`src/rtl/serial_stream.sv`:
```
// serial_stream: fetches channel-interleaved sample words from SRAM over a Wishbone
// read master and shifts them out MSB-first on N_CH serial lanes. Build macro: SERIAL_LOOP_EN.
module serial_stream #(
  parameter int N_CH    = 3,
  parameter int DATA_W  = 16,
  parameter int ADDR_W  = 18,
  parameter int CLK_DIV = 2
) (
  input  logic              wb_clk_i,
  input  logic              wb_rst_i,
  input  logic              wb_cyc_i,
  input  logic              wb_stb_i,
  output logic              wb_ack_o,
  input  logic [ADDR_W-1:0] base_adr_i,
  input  logic [15:0]       n_frames_i,
  input  logic              loop_i,
  input  logic              stop_i,
  output logic              busy_o,
  output logic              done_o,
  output logic              underrun_o,
  output logic              sram_wb_cyc_o,
  output logic              sram_wb_stb_o,
  output logic              sram_wb_we_o,
  input  logic              sram_wb_ack_i,
  output logic [ADDR_W-1:0] sram_wb_adr_o,
  input  logic [DATA_W-1:0] sram_wb_dat_i,
  output logic              serial_clk_o,
  output logic              serial_frame_o,
  output logic [N_CH-1:0]   serial_dat_o
);

  localparam int CH_W  = (N_CH > 1) ? $clog2(N_CH) : 1;
  localparam int BIT_W = (DATA_W > 1) ? $clog2(DATA_W) : 1;
  localparam int DIV_W = $clog2(2 * CLK_DIV + 1);

  localparam logic [1:0] F_IDLE = 2'd0;
  localparam logic [1:0] F_REQ  = 2'd1;
  localparam logic [1:0] F_FULL = 2'd2;

  localparam logic [1:0] S_IDLE  = 2'd0;
  localparam logic [1:0] S_WAIT  = 2'd1;
  localparam logic [1:0] S_SHIFT = 2'd2;
  localparam logic [1:0] S_GAP   = 2'd3;

  logic [1:0]        r_fstate;
  logic [1:0]        r_sstate;
  logic [CH_W-1:0]   r_ch;
  logic [ADDR_W-1:0] r_addr;
  logic [15:0]       r_fleft;
  logic [15:0]       r_sleft;
  logic [DATA_W-1:0] r_buf [N_CH];
  logic [DATA_W-1:0] r_sh  [N_CH];
  logic [DIV_W-1:0]  r_div;
  logic [BIT_W-1:0]  r_bit;
  logic              r_sclk;
  logic              r_busy;
  logic              r_ack;
  logic              r_done;
  logic              r_underrun;
  logic              r_stop;

  logic w_start;
  logic w_stop;
  logic w_full;
  logic w_loop;
  logic w_last;
  logic w_finish;
  logic w_bound;
  logic w_done;
  logic w_load;

`ifdef SERIAL_LOOP_EN
  logic              r_loop;
  logic [ADDR_W-1:0] r_base;
  logic [15:0]       r_nfr;

  always_ff @(posedge wb_clk_i) begin
    if (wb_rst_i) begin
      r_loop <= 1'b0;
      r_base <= '0;
      r_nfr  <= '0;
    end else if (w_start) begin
      r_loop <= loop_i;
      r_base <= base_adr_i;
      r_nfr  <= n_frames_i;
    end
  end

  assign w_loop = r_loop;
`else
  logic w_unused_loop;
  assign w_unused_loop = loop_i;
  assign w_loop        = 1'b0;
`endif

  assign w_start  = wb_cyc_i & wb_stb_i & ~r_busy;
  assign w_stop   = r_stop | stop_i;
  assign w_full   = (r_fstate == F_FULL);
  assign w_last   = (r_sleft == 16'd0) & ~w_loop;
  assign w_finish = w_stop | w_last;
  // Frame boundary: first-frame wait, or the final cycle of a gap.
  assign w_bound  = (r_sstate == S_WAIT) | ((r_sstate == S_GAP) & (r_div == '0));
  // Never go idle with a read still outstanding on the SRAM bus.
  assign w_done   = w_bound & w_finish & (r_fstate != F_REQ);
  assign w_load   = w_bound & ~w_finish & w_full;

  always_ff @(posedge wb_clk_i) begin
    if (wb_rst_i) begin
      r_fstate <= F_IDLE;
      r_ch     <= '0;
      r_addr   <= '0;
      r_fleft  <= '0;
      for (int c = 0; c < N_CH; c++) r_buf[c] <= '0;
    end else if (w_start) begin
      r_ch     <= '0;
      r_addr   <= base_adr_i;
      r_fleft  <= n_frames_i;
      r_fstate <= (n_frames_i != 16'd0) ? F_REQ : F_IDLE;
    end else begin
      case (r_fstate)
        F_REQ: begin
          if (sram_wb_ack_i) begin
            if (w_stop) begin
              r_fstate <= F_IDLE;
            end else begin
              r_buf[r_ch] <= sram_wb_dat_i;
              if (r_ch == CH_W'(N_CH - 1)) begin
                r_ch     <= '0;
                r_fstate <= F_FULL;
`ifdef SERIAL_LOOP_EN
                if (r_loop && (r_fleft == 16'd1)) begin
                  r_fleft <= r_nfr;
                  r_addr  <= r_base;
                end else begin
                  r_fleft <= r_fleft - 16'd1;
                  r_addr  <= r_addr + ADDR_W'(1);
                end
`else
                r_fleft <= r_fleft - 16'd1;
                r_addr  <= r_addr + ADDR_W'(1);
`endif
              end else begin
                r_ch   <= r_ch + CH_W'(1);
                r_addr <= r_addr + ADDR_W'(1);
              end
            end
          end
        end
        F_FULL: begin
          if (w_stop)      r_fstate <= F_IDLE;
          else if (w_load) r_fstate <= (r_fleft != 16'd0) ? F_REQ : F_IDLE;
        end
        default: r_fstate <= F_IDLE;
      endcase
    end
  end

  always_ff @(posedge wb_clk_i) begin
    if (wb_rst_i) begin
      r_sstate   <= S_IDLE;
      r_sleft    <= '0;
      r_div      <= '0;
      r_bit      <= '0;
      r_sclk     <= 1'b0;
      r_busy     <= 1'b0;
      r_ack      <= 1'b0;
      r_done     <= 1'b0;
      r_underrun <= 1'b0;
      r_stop     <= 1'b0;
      for (int c = 0; c < N_CH; c++) r_sh[c] <= '0;
    end else if (w_start) begin
      r_sstate   <= S_WAIT;
      r_sleft    <= n_frames_i;
      r_busy     <= 1'b1;
      r_ack      <= 1'b1;
      r_done     <= 1'b0;
      r_underrun <= 1'b0;
      r_stop     <= 1'b0;
    end else begin
      r_ack  <= 1'b0;
      r_done <= 1'b0;
      if (r_busy && stop_i) r_stop <= 1'b1;
      if (w_done) begin
        r_sstate <= S_IDLE;
        r_busy   <= 1'b0;
        r_done   <= 1'b1;
      end else if (w_load) begin
        for (int c = 0; c < N_CH; c++) r_sh[c] <= r_buf[c];
        r_sstate <= S_SHIFT;
        r_div    <= DIV_W'(CLK_DIV - 1);
        r_bit    <= BIT_W'(DATA_W - 1);
        r_sclk   <= 1'b0;
        if (r_sleft != 16'd0) r_sleft <= r_sleft - 16'd1;
      end else begin
        case (r_sstate)
          S_SHIFT: begin
            if (r_div != '0) begin
              r_div <= r_div - DIV_W'(1);
            end else begin
              r_div <= DIV_W'(CLK_DIV - 1);
              if (!r_sclk) begin
                r_sclk <= 1'b1;
              end else begin
                r_sclk <= 1'b0;
                if (r_bit == '0) begin
                  r_sstate <= S_GAP;
                  r_div    <= DIV_W'(2 * CLK_DIV - 1);
                end else begin
                  r_bit <= r_bit - BIT_W'(1);
                  for (int c = 0; c < N_CH; c++) r_sh[c] <= {r_sh[c][DATA_W-2:0], 1'b0};
                end
              end
            end
          end
          S_GAP: begin
            if (r_div != '0) begin
              r_div <= r_div - DIV_W'(1);
            end else begin
              // Buffer not ready at the end of a gap: wait with the frame low.
              r_sstate <= S_WAIT;
              if (!w_finish) r_underrun <= 1'b1;
            end
          end
          default: ;
        endcase
      end
    end
  end

  assign wb_ack_o       = r_ack;
  assign busy_o         = r_busy;
  assign done_o         = r_done;
  assign underrun_o     = r_underrun;
  assign sram_wb_cyc_o  = (r_fstate == F_REQ);
  assign sram_wb_stb_o  = (r_fstate == F_REQ);
  assign sram_wb_we_o   = 1'b0;
  assign sram_wb_adr_o  = r_addr;
  assign serial_clk_o   = r_sclk;
  assign serial_frame_o = (r_sstate == S_SHIFT);

  always_comb begin
    serial_dat_o = '0;
    for (int c = 0; c < N_CH; c++) serial_dat_o[c] = r_sh[c][DATA_W-1];
  end

endmodule
```
`config.mk`:
```
export PLATFORM = asap7
export DESIGN_NAME = serial_stream
export DESIGN_NICKNAME = d
export VERILOG_FILES = /design/src/rtl/serial_stream.sv
export SDC_FILE = /design/constraint.sdc
export NUM_CORES = 1
export LEC_CHECK = 0
export BUFFER_PORTS_ARGS = -buffer_cell BUFx2_ASAP7_75t_R
export CORE_MARGIN = 1.2
export CORE_UTILIZATION = 59
export CORNER = BC
export DETAILED_ROUTE_END_ITERATION = 6
export HOLD_SLACK_MARGIN = 10.0
export PLACE_DENSITY_LB_ADDON = 0.15
export SLEW_MARGIN = 10
export SYNTH_ARGS = -nofsm -noshare
export SYNTH_HDL_FRONTEND = slang
export SYNTH_SLANG_ARGS = --single-unit
export TNS_END_PERCENT = 50
```
`constraint.sdc`:
```
# times in ps, capacitances in fF
create_clock -name wb_clk_i -period 340 [get_ports wb_clk_i]
set_input_delay 0 -clock wb_clk_i [delete_from_list [all_inputs] [get_ports wb_clk_i]]
set_output_delay 0 -clock wb_clk_i [all_outputs]
set_load 0.5 [all_outputs]
```
`asap7_excerpts/config.mk`:
```
# From asap7/config.mk (excerpt)
# A value set with ?= is a default, which the design's own settings replace.
export DONT_USE_CELLS          = *x1p*_ASAP7* *xp*_ASAP7*
export DONT_USE_CELLS          += SDF* ICG*
export IO_PLACER_H             ?= M4
export IO_PLACER_V             ?= M5
export MIN_ROUTING_LAYER       ?= M2
export MIN_CLK_ROUTING_LAYER   ?= M4
export MAX_ROUTING_LAYER       ?= M7
```
`asap7_excerpts/tech.lef`:
```
# From asap7/lef/asap7_tech_1x_201209.lef (excerpt)
LAYER M1
  TYPE ROUTING ;
  DIRECTION VERTICAL ;
  PITCH 0.036 ;
  WIDTH 0.018 ;
END M1
LAYER M2
  TYPE ROUTING ;
  DIRECTION HORIZONTAL ;
  WIDTH 0.018 ;
  PITCH 0.045 0.036 ;
END M2
LAYER M3
  TYPE ROUTING ;
  DIRECTION VERTICAL ;
  PITCH 0.036 ;
  WIDTH 0.018 ;
END M3
LAYER M4
  TYPE ROUTING ;
  DIRECTION HORIZONTAL ;
  PITCH 0.048 ;
  WIDTH 0.024 ;
END M4
LAYER M5
  TYPE ROUTING ;
  DIRECTION VERTICAL ;
  PITCH 0.048 ;
  WIDTH 0.024 ;
END M5
LAYER M6
  TYPE ROUTING ;
  DIRECTION HORIZONTAL ;
  PITCH 0.064 ;
  WIDTH 0.032 ;
END M6
LAYER M7
  TYPE ROUTING ;
  DIRECTION VERTICAL ;
  PITCH 0.064 ;
  WIDTH 0.032 ;
  TYPE ROUTING ;
  DIRECTION VERTICAL ;
END M7
# From asap7/lef/asap7sc7p5t_28_R_1x_220121a.lef (excerpt)
SITE asap7sc7p5t
  CLASS CORE ;
  SIZE 0.054 BY 0.270 ;
END asap7sc7p5t
```
`asap7_excerpts/setRC.tcl`:
```
# From asap7/setRC.tcl (excerpt)
# Resistance in kohm and capacitance in fF, per um of wire. Final timing uses extracted values instead.
set_layer_rc -layer M2 -resistance 4.62311E-02 -capacitance 1.84542E-01
set_layer_rc -layer M3 -resistance 3.63251E-02 -capacitance 1.53955E-01
set_layer_rc -layer M4 -resistance 2.03083E-02 -capacitance 1.89434E-01
set_layer_rc -layer M5 -resistance 1.93005E-02 -capacitance 1.71593E-01
set_layer_rc -layer M6 -resistance 1.18619E-02 -capacitance 1.76146E-01
set_layer_rc -layer M7 -resistance 1.25311E-02 -capacitance 1.47030E-01
set_wire_rc -signal -resistance 3.23151E-02 -capacitance 1.73323E-01
set_wire_rc -clock -resistance 5.13971E-02 -capacitance 1.44549E-01
```
`asap7_excerpts/cells.lib`:
```
/* An excerpt, not the whole library; the values are those that the flow read. Cells: for some kinds
   of gate, the type with the most total area after synthesis (run 1). It also covers part of the
   worst setup path after layout (run 1). Some of that path's arcs have their delay table, with only
   the index points near the path's slews and loads. Of an arc's conditions, only those that set its
   delay on the path are kept. The other tables are samples, cut to their first index points. All
   files have the units and conditions of the first. Other cells, attributes and tables are omitted.
   */
/* asap7/lib/NLDM/asap7sc7p5t_AO_RVT_FF_nldm_211120.lib.gz */
library (asap7sc7p5t_AO_RVT_FF_nldm_211120) {
  delay_model : table_lookup;
  capacitive_load_unit (1,ff);
  leakage_power_unit : "1pW";
  time_unit : "1ps";
  voltage_unit : "1V";
  input_threshold_pct_fall : 50;
  input_threshold_pct_rise : 50;
  nom_temperature : 0;
  nom_voltage : 0.77;
  output_threshold_pct_fall : 50;
  output_threshold_pct_rise : 50;
  slew_lower_threshold_pct_fall : 10;
  slew_lower_threshold_pct_rise : 10;
  slew_upper_threshold_pct_fall : 90;
  slew_upper_threshold_pct_rise : 90;
  operating_conditions (PVT_0P77V_0C) {
    process : 1;
    temperature : 0;
    voltage : 0.77;
  }
  lu_table_template (delay_template_7x7_x1) {
    variable_1 : input_net_transition;
    variable_2 : total_output_net_capacitance;
  }
  power_lut_template (power_template_7x7_x1) {
    variable_1 : input_transition_time;
    variable_2 : total_output_net_capacitance;
  }
  cell (AO21x1_ASAP7_75t_R) {
    area : 0.08748;
    pin (Y) {
      direction : output;
      function : "(A1 * A2) + (B)";
      max_capacitance : 46.08;
      timing () {
        related_pin : "B";
        timing_sense : positive_unate;
        timing_type : combinational;
        when : "(!A1 * A2)";
        cell_fall (delay_template_7x7_x1) {
          index_1 ("10, 20, 40");
          index_2 ("0.72, 1.44");
          values ( \
            "16.1007, 18.2854", \
            "18.1893, 20.3957", \
            "21.4145, 23.7052" \
          );
        }
      }
    }
    pin (A1) {
      direction : input;
      capacitance : 0.620008;
      rise_capacitance : 0.620008;
      fall_capacitance : 0.611597;
    }
    pin (A2) {
      direction : input;
      capacitance : 0.634173;
      rise_capacitance : 0.634173;
      fall_capacitance : 0.634001;
    }
    pin (B) {
      direction : input;
      capacitance : 0.634463;
      rise_capacitance : 0.626818;
      fall_capacitance : 0.634463;
    }
  }
  cell (AOI21x1_ASAP7_75t_R) {
    area : 0.11664;
    leakage_power () {
      value : 80.7926;
    }
    pin (Y) {
      direction : output;
      function : "(!A1 * !B) + (!A2 * !B)";
      max_capacitance : 23.04;
      internal_power () {
        related_pin : "B";
        when : "(!A1 * !A2)";
        rise_power (power_template_7x7_x1) {
          index_1 ("5, 10, 20");
          index_2 ("0.36, 0.72");
          values ( \
            "0.3248, 0.329582", \
            "0.319334, 0.321987", \
            "0.323579, 0.324528" \
          );
        }
      }
    }
    pin (A1) {
      direction : input;
      capacitance : 1.23979;
      rise_capacitance : 1.22328;
      fall_capacitance : 1.23979;
    }
    pin (A2) {
      direction : input;
      capacitance : 1.08977;
      rise_capacitance : 1.08884;
      fall_capacitance : 1.08977;
    }
    pin (B) {
      direction : input;
      capacitance : 1.24162;
      rise_capacitance : 1.24162;
      fall_capacitance : 1.23913;
    }
  }
}
/* asap7/lib/NLDM/asap7sc7p5t_INVBUF_RVT_FF_nldm_220122.lib.gz */
library (asap7sc7p5t_INVBUF_RVT_FF_nldm_211120) {
  lu_table_template (delay_template_7x7_x1) {
    variable_1 : input_net_transition;
    variable_2 : total_output_net_capacitance;
  }
  cell (BUFx2_ASAP7_75t_R) {
    area : 0.0729;
    pin (Y) {
      direction : output;
      function : "A";
      max_capacitance : 92.16;
      timing () {
        related_pin : "A";
        timing_sense : positive_unate;
        timing_type : combinational;
        cell_fall (delay_template_7x7_x1) {
          index_1 ("5, 10");
          index_2 ("1.44, 2.88");
          values ( \
            "13.3951, 15.6055", \
            "15.033, 17.2451" \
          );
        }
      }
    }
    pin (A) {
      direction : input;
      capacitance : 0.577042;
      rise_capacitance : 0.577042;
      fall_capacitance : 0.576706;
    }
  }
}
/* asap7/lib/NLDM/asap7sc7p5t_SIMPLE_RVT_FF_nldm_211120.lib.gz */
library (asap7sc7p5t_SIMPLE_RVT_FF_nldm_250407) {
  lu_table_template (delay_template_7x7) {
    variable_1 : input_net_transition;
    variable_2 : total_output_net_capacitance;
  }
  cell (AND2x2_ASAP7_75t_R) {
    area : 0.08748;
    pin (Y) {
      direction : output;
      function : "(A * B)";
      max_capacitance : 92.16;
      timing () {
        related_pin : "A";
        timing_sense : positive_unate;
        timing_type : combinational;
        cell_rise (delay_template_7x7) {
          index_1 ("10, 20");
          index_2 ("5.76, 11.52, 23.04");
          values ( \
            "22.4705, 30.3905, 45.7243", \
            "24.2429, 32.1739, 47.51" \
          );
        }
      }
    }
    pin (A) {
      direction : input;
      capacitance : 0.565527;
      rise_capacitance : 0.565527;
      fall_capacitance : 0.554236;
    }
    pin (B) {
      direction : input;
      capacitance : 0.577011;
      rise_capacitance : 0.576139;
      fall_capacitance : 0.577011;
    }
  }
  cell (AND3x1_ASAP7_75t_R) {
    area : 0.08748;
    pin (Y) {
      direction : output;
      function : "(A * B * C)";
      max_capacitance : 46.08;
      timing () {
        related_pin : "C";
        timing_sense : positive_unate;
        timing_type : combinational;
        cell_rise (delay_template_7x7) {
          index_1 ("40, 80");
          index_2 ("2.88, 5.76, 11.52");
          values ( \
            "27.9541, 36.0842, 51.4143", \
            "30.7353, 38.9204, 54.353" \
          );
        }
      }
    }
    pin (A) {
      direction : input;
      capacitance : 0.653322;
      rise_capacitance : 0.652422;
      fall_capacitance : 0.653322;
    }
    pin (B) {
      direction : input;
      capacitance : 0.612447;
      rise_capacitance : 0.612447;
      fall_capacitance : 0.601276;
    }
    pin (C) {
      direction : input;
      capacitance : 0.645417;
      rise_capacitance : 0.645417;
      fall_capacitance : 0.633478;
    }
  }
  cell (NAND3x1_ASAP7_75t_R) {
    area : 0.16038;
    pin (Y) {
      direction : output;
      function : "(!A) + (!B) + (!C)";
      max_capacitance : 46.08;
      timing () {
        related_pin : "A";
        timing_sense : negative_unate;
        timing_type : combinational;
        cell_rise (delay_template_7x7) {
          index_1 ("20, 40");
          index_2 ("5.76, 11.52");
          values ( \
            "26.0992, 41.4956", \
            "32.908, 48.3704" \
          );
        }
      }
    }
    pin (A) {
      direction : input;
      capacitance : 1.42068;
      rise_capacitance : 1.41627;
      fall_capacitance : 1.42068;
    }
    pin (B) {
      direction : input;
      capacitance : 1.38196;
      rise_capacitance : 1.38196;
      fall_capacitance : 1.33708;
    }
    pin (C) {
      direction : input;
      capacitance : 1.33341;
      rise_capacitance : 1.33341;
      fall_capacitance : 1.28371;
    }
  }
  cell (NOR3x1_ASAP7_75t_R) {
    area : 0.16038;
    pin (Y) {
      direction : output;
      function : "(!A * !B * !C)";
      max_capacitance : 46.08;
      timing () {
        related_pin : "C";
        timing_sense : negative_unate;
        timing_type : combinational;
        cell_fall (delay_template_7x7) {
          index_1 ("20, 40, 80");
          index_2 ("0.72, 1.44");
          values ( \
            "13.9144, 15.9371", \
            "18.2195, 20.7894", \
            "24.1915, 27.4813" \
          );
        }
      }
    }
    pin (A) {
      direction : input;
      capacitance : 1.43523;
      rise_capacitance : 1.43523;
      fall_capacitance : 1.43052;
    }
    pin (B) {
      direction : input;
      capacitance : 1.39649;
      rise_capacitance : 1.34722;
      fall_capacitance : 1.39649;
    }
    pin (C) {
      direction : input;
      capacitance : 1.3572;
      rise_capacitance : 1.30257;
      fall_capacitance : 1.3572;
    }
  }
  cell (OR3x1_ASAP7_75t_R) {
    area : 0.08748;
    cell_leakage_power : 72.8067;
    leakage_power () {
      value : 72.8067;
    }
    pin (Y) {
      direction : output;
      function : "(A) + (B) + (C)";
      max_capacitance : 46.08;
    }
    pin (A) {
      direction : input;
      capacitance : 0.653695;
      rise_capacitance : 0.653695;
      fall_capacitance : 0.652467;
    }
    pin (B) {
      direction : input;
      capacitance : 0.613187;
      rise_capacitance : 0.60146;
      fall_capacitance : 0.613187;
    }
    pin (C) {
      direction : input;
      capacitance : 0.646268;
      rise_capacitance : 0.633163;
      fall_capacitance : 0.646268;
    }
  }
}
/* asap7/lib/NLDM/asap7sc7p5t_SEQ_RVT_FF_nldm_220123.lib */
library (asap7sc7p5t_SEQ_RVT_FF_nldm_220123) {
  lu_table_template (delay_template_7x7) {
    variable_1 : input_net_transition;
    variable_2 : total_output_net_capacitance;
  }
  power_lut_template (passive_power_template_7x1) {
    variable_1 : input_transition_time;
  }
  cell (DFFHQNx1_ASAP7_75t_R) {
    area : 0.2916;
    leakage_power () {
      value : 150.698;
    }
    pin (QN) {
      direction : output;
      function : "IQN";
      max_capacitance : 46.08;
      timing () {
        related_pin : "CLK";
        timing_sense : non_unate;
        timing_type : rising_edge;
        cell_fall (delay_template_7x7) {
          index_1 ("10, 20");
          index_2 ("2.88, 5.76");
          values ( \
            "43.095, 51.954", \
            "45.8049, 54.6668" \
          );
        }
      }
    }
    pin (CLK) {
      direction : input;
      capacitance : 0.52201;
      rise_capacitance : 0.517449;
      fall_capacitance : 0.52201;
      internal_power () {
        when : "(!D * !QN)";
        fall_power (passive_power_template_7x1) {
          index_1 ("5, 10");
          values ( \
            "0.729938, 0.724046" \
          );
        }
      }
    }
    pin (D) {
      direction : input;
      capacitance : 0.62135;
      rise_capacitance : 0.62135;
      fall_capacitance : 0.619256;
    }
    ff (IQN,IQNN) {
      clocked_on : "CLK";
      next_state : "!D";
    }
  }
}
```
Use of the excerpt's cells after synthesis (run 1)
Cells by type
  DFFHQNx1: number 165, area 48.114 um2
  AOI21x1: number 50, area 5.832 um2
  OR3x1: number 65, area 5.686 um2
  BUFx2: number 60, area 4.374 um2
  AND2x2: number 41, area 3.587 um2
  AO21x1: number 38, area 3.324 um2
  AND3x1: number 37, area 3.237 um2
  NOR3x1: number 6, area 0.962 um2
  NAND3x1: number 4, area 0.642 um2
  other types (30): number 371, area 39.628 um2
  all cells: number 837, area 115.386 um2

Worst setup path after layout (run 1), arc by arc
Loads are pin plus wire capacitance. Wire resistance can move a delay away from a plain table lookup.
Start of the path
  kind: reg-to-reg
  launch clock arrival: 62.3 ps
Arc by arc
  DFFHQNx1: arc CLK -> QN, edges rise -> fall, wire delay to the input 0.0 ps, slew at the input 12.2 ps, fanout 4, load 3.94 fF, arc delay 46.8 ps
  NAND3x1: arc A -> Y, edges fall -> rise, wire delay to the input 0.2 ps, slew at the input 30.9 ps, fanout 9, load 10.18 fF, arc delay 40.8 ps
  AND2x2: arc B -> Y, edges rise -> rise, wire delay to the input 2.5 ps, slew at the input 73.1 ps, fanout 2, load 1.47 fF, arc delay 26.0 ps
  AND2x2: arc A -> Y, edges rise -> rise, wire delay to the input 0.1 ps, slew at the input 10.1 ps, fanout 20, load 17.30 fF, arc delay 36.1 ps
  AND3x1: arc C -> Y, edges rise -> rise, wire delay to the input 2.6 ps, slew at the input 59.6 ps, fanout 9, load 7.76 fF, arc delay 41.7 ps
  BUFx3: arc A -> Y, edges rise -> rise, wire delay to the input 0.5 ps, slew at the input 53.0 ps, fanout 15, load 15.60 fF, arc delay 32.9 ps
  NOR3x1: arc C -> Y, edges rise -> fall, wire delay to the input 3.2 ps, slew at the input 38.6 ps, fanout 1, load 0.75 fF, arc delay 18.0 ps
  AO21x1: arc B -> Y, edges fall -> fall, wire delay to the input 0.1 ps, slew at the input 39.3 ps, fanout 1, load 0.90 fF, arc delay 21.8 ps
  BUFx2: arc A -> Y, edges fall -> fall, wire delay to the input 0.1 ps, slew at the input 8.6 ps, fanout 1, load 1.03 fF, arc delay 13.9 ps
At the end point
  arrival: 349.9 ps
  required time: 397.1 ps
  path slack: 47.2 ps

==> flow_metrics.tcl, run 1 <==
set metrics [dict create \
    worstSetupEndpointType "flip-flop" \
    max-slew-margin-rel_pct 22.37 \
    setup_violations 0 \
    power_mw 1.740 \
    crit_top_cell "AND2x2" \
    dr.pass1.iters 6 \
    core_um2 191.8 \
    die_area_um2 268.4 \
    post-cts-setup-buffers 0 \
    htree_levels 4 \
    wl_m2_um 955 \
    rsz0062_at_grt "false" \
    synth_top_area_share_pct 41.70 \
    wl_m3_mm 1.621 \
    highest-signal-layer "M5" \
    critPathTopFamily "simple AND/OR/NAND/NOR gates" \
    power.density_nw_per_um2 11670 \
    post-dp-hpwl_mm 1.598 \
    ir_drop_mv 4.784 \
    grt_util_all_layers_pct 12.20 \
    max_freq_mhz 3415 \
    cts_inserted_buffers 17 \
    worstPathRequired_ps 397 \
    grt_pass1_vias 8893 \
    ys_seq_elements 165 \
    grt_pass1_wl_mm 4.281 \
    gr-total-overflow 0 \
    tns_ps 0 \
    die_width_um 16.38 \
    finClkSkew_ps 4.879 \
    critPathMaxFanout 20 \
    synth_seq_area_share_pct 41.70 \
    status "finished, final reports clean" \
    worstMarginPinSlew_ps 248.4 \
    synthToLayoutAreaGrowth_pct 29.24 \
    wl_m4_um 316 \
    gp_congestion 0.6109 \
    max_stage_delay_ps 47 \
    synthesis.area_um2 115.4 \
    syn_nets 894 \
    fillers 790 \
    hold_violations 0 \
    dr_total_vias 9909 \
    yosysMostFrequentCell "DFFHQNx1" \
    yosys.area.top_type "DFFHQNx1" \
    drtAntennaViolNets 0 \
    clockRootBuffer "BUFx4" \
    cp_slowest_cell "DFFHQNx1" \
    die_h_um 16.38 \
    p_leak_nw 96.73 \
    routed_wl_mm 2.960 \
    drive_above_1_share_pct 49.46 \
    startpoint_type "flip-flop" \
    max_cap_viol_count 0 \
    drc 0 \
    layout_min_cycle_time_ps 292.8 \
    io_pins 87 \
    synth_ff_type "DFFHQNx1" \
    syn_inst 837 \
    drv_slew 0 \
    clock_sinks 165 \
    async_flop_share_pct 0 \
    cts_buffer_depth 2 \
    cp.buffers_inverters 2 \
    io_buffers 84 \
    syn_area_per_cell_um2 0.1379 \
    rows 51 \
    ys_types 39 \
    synthTopCellsByCount "165 x DFFHQNx1, 74 x INVx1, 65 x OR3x1" \
    yosys_warnings 1 \
    crit_type "flip-flop to flip-flop" \
    path_cells "NAND3x1, AND2x2, AND2x2, AND3x1, BUFx3, NOR3x1, AO21x1, BUFx2" \
    antenna_cells 0 \
    start_util_pct 60.15 \
    cts_tree "done" \
    avgRoutedWirePerCell_um 2.261 \
    drt_iter0_drc 240 \
    grt_max_degree 91 \
    num-nets-final 1252 \
    clkLatencyLatePin_ps 64 \
    finalCritPeriodShare_pct 86.13 \
    path_clk_slew_ps 12 \
    via_per_inst 7.570 \
    crit_arrival_ps 350 \
    hold_path_class "input pin to flip-flop" \
    ys_top_cells_by_area "DFFHQNx1 42%, AOI21x1 5.1%, OR3x1 4.9%" \
]
[worst reg2reg max path, stage by stage, from the launching register on]
cell and delay, ps:
DFFHQNx1 47, NAND3x1 41, AND2x2 29, AND2x2 36, AND3x1 44, BUFx3 33
NOR3x1 21, AO21x1 22, BUFx2 14
[stage by stage]
stage | setup WS, ps | area (µm²) | util [%] | std cells | hold slack, ps
final | 47.16 | 149.1 | 77.73 | 1309 | 10.43
after global routing | 41.60 | 149.1 | 77.73 | 1309 | 11.31
after CTS | 51.13 | 142.0 | 74.01 | 1211 | -37.51
after detailed placement | 60.88 | 121.1 | 63.15 | 975 | 14.66
after global placement | 64.23 | 121.1 | 63.15 | 975 | 14.43
after floorplan | 93.45 | 115.4 | - | 837 | 2.626
[flip-flops by register name, summed over array words and instances (netlist names), 2 cells and up]
signal,cells
r_buf,48
r_sh,48
sram_wb_adr_o,18
r_fleft,16
r_sleft,16
r_bit,4
r_div,3
r_ch,2
r_fstate,2
r_sstate,2
[cell usage in the layout, fill, tap and decap left out, drive strengths merged, types with 5 or more instances in the layout]
master	instances
AND2	41
OA21	37
AND3	38
INV	77
AO21	39
AO32	29
OAI22	5
NOR3	6
DFFHQN	165
NAND2	15
OR5	7
XNOR2	28
AO22	16
BUF	433
AND4	14
OAI21	24
OR3	68
AOI21	50
OR4	9
AO221	5
NOR2	23
OA211	7
AND5	14
OA22	36
[worst paths after layout]
path / start / endpoint / slack [ps] / depth (start not counted)
worst max-delay path: busy_o / r_buf[0][11] / 47 / 8
worst min-delay path: wb_rst_i / r_sleft[10] / 10 / 5
worst max register to register: busy_o / r_buf[0][11] / 47 / 8
worst min register to register: underrun_o / underrun_o / 38 / 1
[area by class of cell]
cell class,count,area (µm²),share of cell area (%)
tie,1,0.04374,0.02933
clock buffer,28,5.628,3.774
inverter,74,3.237,2.171
clock inverter,3,0.2624,0.1760
multi-input combinational,531,58.83,39.45
tap,102,2.974,1.995
sequential,165,48.11,32.26
timing repair buffer,405,30.03,20.14
[cells by family after synthesis]
kind of cell / share of synthesized area [%]
AO/OA/AOI/OAI: 26.71
XOR/XNOR: 4.031
buffers and inverters: 7.278
flip-flops: 41.70
other: 0.03791
AND/OR/NAND/NOR: 20.24
[where the power goes]
part / switching, mW / total (mW) / internal [mW] / leakage (nW)
Combinational: 0.0987 / 0.220 / 0.121 / 64.1
Sequential: 0.0165 / 0.770 / 0.754 / 27.1
Clock: 0.285 / 0.750 / 0.465 / 5.53
[routing by layer]
layer	track usage [%]	up-vias
M7	0	-
M6	0	0
M5	2.647	0
M4	2.839	86
M3	27.73	780
M2	25.46	5318
M1	-	3725
[repair_timing]
action | 4_1_cts | 5_1_grt
gates resized for setup | 0 | 0
endpoints found under the hold margin | 159 | 43
hold buffers | 205 | 98
Power figures use the tool's default switching activity.
==> run 2: changes to the inputs <==
CORE_ASPECT_RATIO = 1.5   (was unset)
==> flow_metrics.tcl, run 2 (synthesis results as in run 1) <==
set metrics [dict create \
    dr.pass1.iters 6 \
    final_util_pct 79.33 \
    layout_min_cycle_time_ps 288.8 \
    hold_ws_ps 11.97 \
    drtAntennaViolNets 0 \
    fillers 761 \
    num-nets-final 1249 \
    drv_slew 0 \
    cts_tree "done" \
    layout_commonest_cell "BUFx2" \
    clock_sinks 165 \
    io_buffers 84 \
    hold_path_class "input pin to flip-flop" \
    finClkSkew_ps 5.088 \
    power.density_nw_per_um2 12020 \
    max_cap_viol_count 0 \
    critPathMaxFanout 23 \
    die_area_um2 269.8 \
    start_util_pct 60.78 \
    fin_ws_ps 51.18 \
    synthToLayoutAreaGrowth_pct 30.52 \
    stdcell_area_um2 150.6 \
    grt_max_degree 91 \
    final_cell_mix "384 x BUFx2, 165 x DFFHQNx1, 74 x INVx1" \
    post_cts_resized 0 \
    worstPathRequired_ps 399 \
    path_clk_slew_ps 14 \
    grt_pass1_vias 8964 \
    ir_drop_mv 5.437 \
    clkLatencyLatePin_ps 65 \
    stdcell_count 1329 \
    cts_inserted_buffers 17 \
    post-dp-hpwl_mm 1.627 \
    dr_total_vias 9987 \
    status "finished, final reports clean" \
    tns_ps 0 \
    drc 0 \
    grt_pass1_wl_mm 4.273 \
    drive_above_1_share_pct 49.38 \
    rows 62 \
    worstSetupEndpointType "flip-flop" \
    core_um2 189.8 \
    max_freq_mhz 3462 \
    drt_iter0_drc 228 \
    setup_violations 0 \
    dpl_cell_area_um2 121.6 \
    htree_levels 4 \
    hold_violations 0 \
    cts_buffer_depth 2 \
    rsz0062_at_grt "false" \
    gr-total-overflow 0 \
    crit_type "flip-flop to flip-flop" \
    grt_util_all_layers_pct 11.97 \
    dp_slack_ps 69.93 \
    via_per_inst 7.515 \
    antenna_cells 0 \
    startpoint_type "flip-flop" \
    routed_wl_mm 3.057 \
    die_width_um 13.82 \
    clockRootBuffer "BUFx4" \
    dpl.cell_count 995 \
    avgRoutedWirePerCell_um 2.300 \
    worstMarginPinSlew_ps 138.1 \
    finalCritPeriodShare_pct 84.95 \
    crit_arrival_ps 348 \
    io_pins 87 \
    die_h_um 19.53 \
    max-slew-margin-rel_pct 56.85 \
    gp_congestion 0.5297 \
    p_leak_nw 97.31 \
    power_mw 1.810 \
]
run 2: changes by cell type in the layout (fill, tap and decap cells not counted):
cell          previous run  this run
BUFx6f                   4         3
BUFx3                   15        14
BUFx2                  391       384
BUFx4f                   1         3
CKINVDCx5p33             0         1
BUFx16f                  0         1
BUFx12                   2         5
run 2: power by group:
group          switching (mW)  internal, mW  leakage [nW]
clock network           0.296         0.522          6.27
registers              0.0167         0.753          27.1
logic                   0.100         0.122          63.9
total                   0.413          1.40          97.3
run 2: what timing repair did:
action	4_1_cts	5_1_grt
hold endpoints to repair	153	64
setup buffers	0	0
endpoints found under the setup margin	0	0
hold buffers	206	95
run 2: critical path: stages, from the launching register on:
cell	delay (ps)
DFFHQNx1	47
NAND3x1	36
AND2x2	25
AND2x2	33
AND3x1	22
BUFx3	29
INVx1	40
OA21x2	28
BUFx2	13
run 2: final timing paths:
check | cells past startpoint | start | to | slack (ps)
min reg2reg | 1 | underrun_o | underrun_o | 37
max reg2reg | 8 | busy_o | r_buf[0][15] | 51
min | 7 | base_adr_i[12] | sram_wb_adr_o[12] | 12
max | 8 | busy_o | r_buf[0][15] | 51
run 2: routing by layer:
layer  vias to the layer above  track usage, %  wire length (µm)
M3                         819           27.89              1707
M4                         130           3.065               296
M1                        3720               -                 -
M2                        5318           23.19               913
M5                           0           3.371               140
M6                           0               0                 0
M7                           -               0                 0
run 2: cell type report:
class	count	area (µm²)	area share, %
clock inverters	4	0.5832	0.3873
inverters	74	3.237	2.149
multi-input cells	531	58.83	39.06
tie cells	1	0.04374	0.02904
flip-flops and latches	165	48.11	31.95
repair buffers	402	29.98	19.91
well taps	124	3.616	2.401
clock buffers	28	6.197	4.115
==> run 3: changes to the inputs <==
CORE_UTILIZATION = 54   (was 59)
clock period = 260 ps   (was 340 ps; I/O delays follow)
==> flow_metrics.tcl, run 3 (synthesis results as in run 1) <==
set metrics [dict create \
    status "finished, final reports clean" \
    dpl_cell_area_um2 123.6 \
    crit_type "flip-flop to flip-flop" \
    max_freq_mhz 3849 \
    stdcell_count 1362 \
    crit_arrival_ps 315 \
    drv_slew 0 \
    grt_pass1_wl_mm 4.452 \
    ir_drop_mv 5.979 \
    dr.pass1.iters 4 \
    cp_slowest_cell "DFFHQNx1" \
    grt_pass1_vias 8941 \
    fin_ws_ps 0.2226 \
    stdcell_area_um2 152.7 \
    num-nets-final 1276 \
    avgRoutedWirePerCell_um 2.267 \
    worstMarginPinSlew_ps 202.5 \
    power.density_nw_per_um2 15010 \
    finClkSkew_ps 5.299 \
    dp_slack_ps 15.50 \
    grt_util_all_layers_pct 11.78 \
    cts_tree "done" \
    startpoint_type "flip-flop" \
    htree_levels 4 \
    core_um2 208.5 \
    io_buffers 84 \
    max-slew-margin-rel_pct 36.71 \
    cts_inserted_buffers 17 \
    die_h_um 20.30 \
    via_per_inst 7.311 \
    rows 65 \
    critPathMaxFanout 33 \
    worstPathRequired_ps 315 \
    drive_above_1_share_pct 50.49 \
    drt_iter0_drc 189 \
    die_width_um 14.34 \
    tns_ps 0 \
    critPathTopFamily "simple AND/OR/NAND/NOR gates" \
    setup_violations 0 \
    dpl.cell_count 1018 \
    max_stage_delay_ps 49 \
    path_cells "NAND3x1, BUFx2, NAND2x1, OR4x1, BUFx6f, OAI21x1, OA21x2, BUFx2" \
    layout_commonest_cell "BUFx2" \
    die_area_um2 291.0 \
    io_pins 87 \
    final_cell_mix "395 x BUFx2, 165 x DFFHQNx1, 74 x INVx1" \
    layout_min_cycle_time_ps 259.8 \
    antenna_cells 0 \
    routed_wl_mm 3.088 \
    post_cts_resized 0 \
    gp_congestion 0.5410 \
    grt_max_degree 61 \
    cp.buffers_inverters 3 \
    gr-total-overflow 0 \
    crit_top_cell "BUFx2" \
    drtAntennaViolNets 0 \
    drc 0 \
    dr_total_vias 9958 \
    hold_path_class "input pin to flip-flop" \
    hold_violations 0 \
    clock_sinks 165 \
    p_leak_nw 99.90 \
    start_util_pct 55.34 \
    fillers 856 \
    clockRootBuffer "BUFx4" \
    path_clk_slew_ps 15 \
    finalCritPeriodShare_pct 99.91 \
    synthToLayoutAreaGrowth_pct 32.37 \
    max_cap_viol_count 0 \
    post-dp-hpwl_mm 1.756 \
    clkLatencyLatePin_ps 65 \
    worstSetupEndpointType "flip-flop" \
    cts_buffer_depth 2 \
]
## run 3: where the power goes
| part | internal (mW) | switching [mW] | leakage [nW] | total, mW |
|---|---|---|---|---|
| clock network | 0.582 | 0.411 | 5.63 | 0.993 |
| registers | 0.985 | 0.0214 | 27.1 | 1.01 |
| logic | 0.161 | 0.132 | 67.1 | 0.293 |
| total | 1.73 | 0.565 | 99.9 | 2.29 |
## run 3: repair_timing
| action | 4_1_cts | 5_1_grt |
|---|---|---|
| hold buffers | 211 | 100 |
| hold endpoints to repair | 155 | 45 |
| endpoints found under the setup margin | 0 | 1 |
| setup buffers | 0 | 1 |
## run 3: stage by stage
step / power, mW / utilization, % / hold WS (ps)
2_1_floorplan: 1.173 / - / 2.626
3_3_place_gp: 1.221 / 59.27 / 14.59
3_5_place_dp: 1.224 / 59.27 / 15.04
4_1_cts: 2.253 / 69.72 / -40.79
5_1_grt: 2.331 / 73.26 / 11.26
6_report: 2.293 / 73.26 / 12.35
## run 3: final timing paths
check | startpoint | cells past startpoint | endpoint | slack, ps
hold / removal | stop_i | 7 | r_fstate[1] | 12
hold reg to reg | r_ch[1] | 1 | r_ch[1] | 39
setup reg to reg | busy_o | 8 | r_buf[1][9] | 0.2
setup / recovery | busy_o | 8 | r_buf[1][9] | 0.2
## run 3: layout make-up
class / instances / area (µm²) / share of cell area (%)
clock buffers: 23 / 5.103 / 3.341
repair buffers: 429 / 32.31 / 21.15
flip-flops and latches: 165 / 48.11 / 31.50
well taps: 130 / 3.791 / 2.482
clock inverters: 9 / 1.312 / 0.8591
tie cells: 1 / 0.04374 / 0.02864
inverters: 74 / 3.237 / 2.119
multi-input cells: 531 / 58.83 / 38.52
## run 3: routing by layer
metal,global-route usage (%),vias to the layer above,wire length (µm)
M7,0,-,0
M6,0,0,0
M5,3.362,0,137
M4,2.744,111,287
M3,27.23,728,1696
M2,23.30,5345,967
M1,-,3774,-
## run 3: worst reg2reg max path: stages, from the launching register on
cell and delay, ps:
DFFHQNx1 49, NAND3x1 29, BUFx2 30, NAND2x1 21, OR4x1 33, BUFx6f 22, OAI21x1 32, OA21x2 20
BUFx2 14
